[config.mk]
export PLATFORM = ihp-sg13g2
export DESIGN_NAME = bin_morph_3x3
export DESIGN_NICKNAME = d
export VERILOG_FILES = /design/src/rtl/bin_morph_3x3.sv
export SDC_FILE = /design/constraint.sdc
export NUM_CORES = 2
export LEC_CHECK = 0
export ABC_AREA = 1
export BUFFER_PORTS_ARGS = -buffer_cell sg13g2_buf_4
export CAP_MARGIN = 20
export CORE_UTILIZATION = 60
export DETAILED_ROUTE_END_ITERATION = 10
export GPL_TIMING_DRIVEN = 0
export HOLD_SLACK_MARGIN = 0.12
export PLACE_DENSITY_LB_ADDON = 0.25
export SLEW_MARGIN = 10
export SYNTH_ARGS = -nofsm -noshare
export SYNTH_HDL_FRONTEND = slang
export SYNTH_SLANG_ARGS = --single-unit
export TNS_END_PERCENT = 100
[constraint.sdc]
create_clock -name sys_clk -period 3.27 [get_ports sys_clk]
set_clock_uncertainty 0.05 [all_clocks]
set_input_delay 0.1635 -clock sys_clk [delete_from_list [all_inputs] [get_ports sys_clk]]
set_output_delay 0.1635 -clock sys_clk [all_outputs]
set_load 0.1 [all_outputs]
[src/rtl/bin_morph_3x3.sv]
// Streaming 3x3 binary morphology (AND or OR reduction) over a raster-order 1-bit edge map.
// Two line buffers feed a 3x3 window; windows straddling the frame top or a line wrap are masked.
module bin_morph_3x3 #(
    parameter int unsigned IMG_W = 640,
    parameter int unsigned IMG_H = 480,
    parameter int unsigned MODE  = 0
) (
    input  logic        sys_clk,
    input  logic        sys_rst_n,
    input  logic        bin_en,
    input  logic        bin_in,
    input  logic        frame_start,
    output logic        morph_wr_en,
    output logic        morph_1bit,
    output logic [15:0] morph_data
);
    localparam int unsigned CW = (IMG_W > 1) ? $clog2(IMG_W) : 1;
    localparam int unsigned RW = (IMG_H > 1) ? $clog2(IMG_H) : 1;
    localparam logic [CW-1:0] ColLast = CW'(IMG_W - 1);
    localparam logic [RW-1:0] RowLast = RW'(IMG_H - 1);

    logic [CW-1:0] col_q, col_d, cur_col, col_s1_q;
    logic [RW-1:0] row_q, row_d, cur_row, row_s1_q;
    logic          lb1_q [IMG_W];
    logic          lb2_q [IMG_W];
    logic          lb1_rd, lb2_rd;
    // win_q[0] is the oldest column; bit 2 is the top row (row-2).
    logic [2:0]    win_q [3];
    logic          en_s1_q, wr_en_q, bit_q;
    logic          red, result;

    always_comb begin
        cur_col = frame_start ? '0 : col_q;
        cur_row = frame_start ? '0 : row_q;
        col_d   = col_q;
        row_d   = row_q;
        if (bin_en) begin
            if (cur_col == ColLast) begin
                col_d = '0;
                row_d = (cur_row == RowLast) ? '0 : cur_row + RW'(1);
            end else begin
                col_d = cur_col + CW'(1);
                row_d = cur_row;
            end
        end else if (frame_start) begin
            col_d = '0;
            row_d = '0;
        end
    end

    assign lb1_rd = lb1_q[cur_col];
    assign lb2_rd = lb2_q[cur_col];

    // Line buffers are deliberately not reset; the border mask hides stale rows.
    always_ff @(posedge sys_clk) begin
        if (bin_en) begin
            lb1_q[cur_col] <= bin_in;
            lb2_q[cur_col] <= lb1_rd;
        end
    end

    always_comb begin
        if (MODE != 0) begin
            red = |{win_q[0], win_q[1], win_q[2]};
        end else begin
            red = &{win_q[0], win_q[1], win_q[2]};
        end
        result = ((row_s1_q < RW'(2)) || (col_s1_q < CW'(2))) ? 1'b1 : red;
    end

    always_ff @(posedge sys_clk or negedge sys_rst_n) begin
        if (!sys_rst_n) begin
            col_q    <= '0;
            row_q    <= '0;
            col_s1_q <= '0;
            row_s1_q <= '0;
            win_q[0] <= '1;
            win_q[1] <= '1;
            win_q[2] <= '1;
            en_s1_q  <= 1'b0;
            wr_en_q  <= 1'b0;
            bit_q    <= 1'b0;
        end else begin
            col_q   <= col_d;
            row_q   <= row_d;
            en_s1_q <= bin_en;
            wr_en_q <= en_s1_q;
            if (bin_en) begin
                win_q[0] <= win_q[1];
                win_q[1] <= win_q[2];
                win_q[2] <= {lb2_rd, lb1_rd, bin_in};
                col_s1_q <= cur_col;
                row_s1_q <= cur_row;
            end
            if (en_s1_q) begin
                bit_q <= result;
            end
        end
    end

    assign morph_wr_en = wr_en_q;
    assign morph_1bit  = bit_q;
    assign morph_data  = {16{bit_q}};

endmodule

* Yosys cells after proc, flatten, opt, wreduce, memory -nomap -nowiden *
Memories as Yosys holds them, arrays and structs flattened. A register that Yosys moved wholly into a read port is not among the register bits.
Cells that the tools add are included.

storage, ports and cells
  output and inout port bits = 18
  bits of input ports = 5
  memories = 2
  bits in registers = 50
  RAM bits = 1280

memory list
  memory  words  width  rd ports  clocked after memory_dff  wr ports  RTL line  source
  lb1_q   640    1      1         0                         1         24        logic lb1_q [IMG_W];
  lb2_q   640    1      1         1                         1         25        logic lb2_q [IMG_W];

operators by class
  reduce and logical (&&, ||, !) cells = 3
  mux-type cells = 10
  $lt $le $gt $ge = 2
  equal/unequal tests = 2
  $add $sub $neg = 2

operators with widths
  kind                     number
  $mux W9                  4
  $mux W10                 3
  $add A10 B1 Y10 const B  1
  $eq A10 B10 Y1 const B   1
  $lt A10 B2 Y1 const B    1
  $add A9 B1 Y9 const B    1
  $eq A9 B9 Y1 const B     1
  $lt A9 B2 Y1 const B     1
  $reduce_and A9 Y1        1
  $mux W1                  3
  $logic_not A1 Y1         1
  $logic_or A1 B1 Y1       1

* Depth between registers and ports, before layout *
  depth after elaboration = 5
  mapped depth = 28
  gate-level depth less buffers = 20

* Least setup slack after synthesis *
Ideal clock, no wire load.

  kind = register -> register
  from = register col_q[1]
  to = memory lb2_q[109]
  setup slack = 1.343 ns
  path buffers = 10
  cell stages (with the launch flop) = 24
  required time = 3.100 ns
  arrival = 1.756 ns
  period minus slack after synthesis = 1.927 ns
  cell sequence = dfrbpq_1 -> buf_8 -> inv_4 -> nor2_2 -> nor2_2 -> buf_8 -> buf_16 -> buf_16 -> buf_16 -> buf_16 -> a22oi_1 -> a21oi_1 -> nor4_1 -> nand2_1 -> nand2_1 -> nand2_1 -> nand3_1 -> nand2_2 -> buf_8 -> buf_16 -> buf_16 -> buf_16 -> nand2_2 -> nand2_2

between the ends
  longest elaborated chain between the ends = 2

ends and longest elaborated chain
  element                 RTL line  source
  start, declared         22        logic [CW-1:0] col_q, col_d, cur_col, col_s1_q;
  start signal, assigned  84        col_q <= col_d;
  $mux W10 *              --
  $mem_v2 Z640 W1         --
  end, declared           25

Mark *: on every way between the ends. The rest lies on a longest branch, timed or not.

* Worst setup path after layout *
  from = register col_q[1]
  to = register win_q[2] (netlist name), read port of lb2_q

between the ends
  longest elaborated chain between the ends = 1

ends and longest elaborated chain
  element        RTL line  source
  $mux W10       --
  end, declared  28        logic [2:0] win_q [3];

No other way between the ends.
A chain may end at the register's enable or synchronous reset.

==> qor.csv <==
stage,metric,value,unit
pwr,Pwr Density,275,mW/mm^2
run,max_cap viols,0,
timing,Final min period,3.48,ns
timing,Slew headroom,0.655,
pwr,maximum VDD drop,0.0106,V
synthesis,top-count cell post-synth,nor2_1,
cts,clk sinks,1328,
cts,CTS tree,done,
final_layout,share of layout cells above drive strength 1,0.198,
outcome,outcome,finished with violations,
timing,number of slew-limit violations in the final report,0,
synthesis,cell count after synthesis,7861,
route,post-route ant nets,0,
floorplanning,total core area,0.210,mm^2
global_route,gr ovfl total,0,
worst_setup_path,"critical path fanouts, max",8,
worst_setup_path,Top delay family on crit path,simple AND/OR/NAND/NOR gates,
cts,Clock Path Buffers,4,
timing,worst-margin pin slew,0.864,ns
worst_setup_path,Buf/Inv on CP,13,
route,DR vias,74300,
synthesis,share of the synthesized area in the top cell type,0.515,
route,drt drc,0,
synthesis,Syn Std Cell Area,0.126,mm^2
worst_setup_path,worst r2r src,col_q[1]$_DFF_PN0_,
timing,Final TNS setup,-5.38,ns
worst_setup_path,Critical Path End Type,flip-flop,
timing,period utilization,1.07,
cts,H-tree depth,5,
worst_setup_path,Worst EP required,3.53,ns
synthesis,"Seq/Total Area, Yosys",0.515,
final_layout,post-route cell area,0.157,mm^2
route,Detailed Route WL,550000,um
placement,hpwl dp,414000,um
cts,Root Buffer,buf_16,
worst_setup_path,worst-path cell chain,nand2_2 -> nor2_2 -> buf_16 -> buf_16 -> buf_16 -> buf_16 -> buf_16 -> buf_16 -> buf_16 -> buf_16 -> buf_16 -> buf_8 -> buf_8 -> buf_8 -> buf_8 -> a22oi_1 -> nand2_1 -> a22oi_1 -> nand4_1 -> nand2_1 -> nand3_1 -> nand3_1 -> nand3_1 -> a21oi_2,
pwr,Leakage,4600,nW
timing,RSZ-0062 raised after global routing,yes,
min_path,min-delay src,en_s1_q$_DFF_PN0_,
global_route,global-route usage over all layers,0.281,
timing,count of final setup violators,140,
floorplanning,Die Width,494,um
worst_setup_path,critical path depth,24,
timing,max-fanout violation count,4,
worst_setup_path,CP startpoint,col_q[1]$_DFF_PN0_,
route,wire per inst,54.3,um
floorplanning,Tapcells,0,
final_layout,Area Growth Syn to Fin,24.0,%
cts,clock insertion delay at the later pin of the skew report,0.44,ns
synthesis,top post-synthesis cells by count,"1516 x nor2_1, 1328 x dfrbpq_1, 1006 x nand2_1",
worst_setup_path,delay of the slowest critical-path stage,0.40,ns
outcome,failing checks,"max-fanout violations, negative setup slack",
global_route,global-route wire length before repair,701000,um
placement,Post-DP Area,0.140,mm^2
timing,"Worst Setup Slack, final",-0.214,ns
route,via/cell ratio,7.33,
floorplanning,Initial Util,0.603,
min_path,hold crit path type,reg2reg,
route,drt initial violations,11800,
synthesis,Post-Syn Area per Cell,16.1,um^2
final_layout,Final nets,10100,
final_layout,filler cell count,8781,
floorplanning,num rows,121,
global_route,vias in the first global route,65300,
timing,"Hold Vio Cnt, Final",0,
floorplanning,# IOs,23,
worst_setup_path,worst-case reg-to-reg path depth,24,
global_route,initial antenna violation count,8,
synthesis,Ys Warns,2,
min_path,Hold Path Cell Cnt,0,
synthesis,number of synthesized register bits,1328,
worst_setup_path,WP data arrival,3.74,ns
synthesis,"Distinct cells, synth",35,
worst_setup_path,CP dominant cell by count,buf_16,
synthesis,Synth area leaders,"dfrbpq_1 51%, nor2_1 8.7%, nand2_2 7.3%, a21oi_1 6.1%, nand2_1 5.8%",
cts,clk slew on worst S/H paths,0.03,ns
placement,Routability Congestion,0.653,
floorplanning,Die Area,0.244,mm^2
timing,Fmax,287,MHz
global_route,pin count of the biggest net entering global routing,17,
worst_setup_path,Critical Path Source Type,flip-flop,
synthesis,dominant synthesized flop cell,dfrbpq_1,
cts,CTS Buf Count,215,
synthesis,"area leader, netlist",dfrbpq_1,
route,DR pass1 iterations,9,
placement,PortBufs,20,
worst_setup_path,"slowest stage cell, crit path",nand4_1,
worst_setup_path,CP Class,reg2reg,
floorplanning,Die Y,494,um
[layer usage]
layer   routed length (um)  vias up  global-route usage  share of wire
Metal3              217000     8562               0.423           0.39
Metal1                   -    30300                   -              -
Metal4              128000     1847               0.156           0.23
Metal2              170000    33500               0.516           0.31
Metal5               36100        -              0.0452          0.066
[worst reg2reg max path: cells and delay by family, from the launching register on]
family | cells | stage delay (ns)
AND/OR/NAND/NOR | 8 | 1.52
buffers and inverters | 13 | 1.25
flip-flops | 1 | 0.23
AO/OA/AOI/OAI | 3 | 0.34
[logic make-up after synthesis]
kind of cell	after synthesis	synth area share
muxes	13	0.00187
other	1	0.0000574
DFF	1328	0.515
and+or+nand+nor	3748	0.246
xor gates and xnor gates	8	0.000919
AOI/OAI and AO/OA	1996	0.150
buffers and inverters	767	0.0860
[report_power, final]
group / internal [W] / total [W] / switching (W)
Clock: 0.00984 / 0.0152 / 0.00535
Sequential: 0.0222 / 0.0222 / 0.0000607
Combinational: 0.00200 / 0.00562 / 0.00361
Total: 0.0340 / 0.0430 / 0.00902
[placed cells by master, fill, tap and decap left out, types with 12 or more instances in the layout]
| master | instances |
|---|---|
| buf_1 | 566 |
| nor2_1 | 1497 |
| nor2b_1 | 237 |
| nand2_1 | 989 |
| o21ai_1 | 676 |
| inv_1 | 98 |
| a21oi_1 | 829 |
| a22oi_1 | 466 |
| nand3_1 | 52 |
| dlygate4sd3_1 | 16 |
| buf_4 | 258 |
| nand2_2 | 865 |
| buf_16 | 355 |
| nor3_2 | 12 |
| buf_8 | 179 |
| nor3_1 | 21 |
| dfrbpq_1 | 1326 |
| a21oi_2 | 18 |
| tiehi | 1280 |
| mux2_1 | 13 |
| nor2_2 | 35 |
| inv_2 | 18 |
| buf_2 | 243 |
[repair_timing]
| action | CTS | global route |
|---|---|---|
| gates resized for setup | 740 | 173 |
| setup buffers | 84 | 71 |
| hold endpoints to repair | 42 | 0 |
| cloned | 0 | 0 |
| pin swaps | 29 | 57 |
| endpoints found under the setup margin | 1243 | 671 |
| hold buffers | 16 | 0 |
[metrics by stage]
step,hold slack (ns),setup WS [ns],utilization,total power [W],cells
after CTS,0.140,-0.254,0.739,0.0421,10100
after detailed placement,0.161,-3.36,0.669,0.0270,9743
after global routing,0.168,-0.148,0.747,0.0432,10100
after floorplan,0.143,1.34,-,0.0248,9140
final,0.164,-0.214,0.747,0.0430,10100
after global placement,0.153,-0.226,0.648,0.0265,9160
[area by class of cell]
class,instances,area [um^2],share of cell area
Antenna cell,8,43.5,0.000278
Buffer,630,10700,0.0682
Clock buffer,221,10000,0.0640
Inverter,131,873,0.00557
Multi-Input combinational cell,5765,50700,0.324
Sequential cell,1328,65100,0.415
Tie cell,1280,9290,0.0593
Timing Repair Buffer,766,9940,0.0635
[flip-flops by register name, summed over array words and instances, names as in the netlist]
register / count
col_q: 10
col_s1_q: 9
en_s1_q: 1
lb1_q: 640
lb2_q: 640
morph_1bit: 1
morph_wr_en: 1
row_q: 9
row_s1_q: 8
win_q: 9
[path summary, 6_finish.rpt]
path	slack, ns	to
setup / recovery	-0.21	win_q[2]$_DFFE_PN1P_
hold / removal	0.16	morph_wr_en$_DFF_PN0_
setup reg to reg	-0.21	win_q[2]$_DFFE_PN1P_
hold reg to reg	0.16	morph_wr_en$_DFF_PN0_
max in group asynchronous	2.18	row_q[3]$_DFF_PN0_
min in group asynchronous	0.41	row_s1_q[6]$_DFFE_PN0P_
Note: power is estimated with default switching activity, not from simulation.
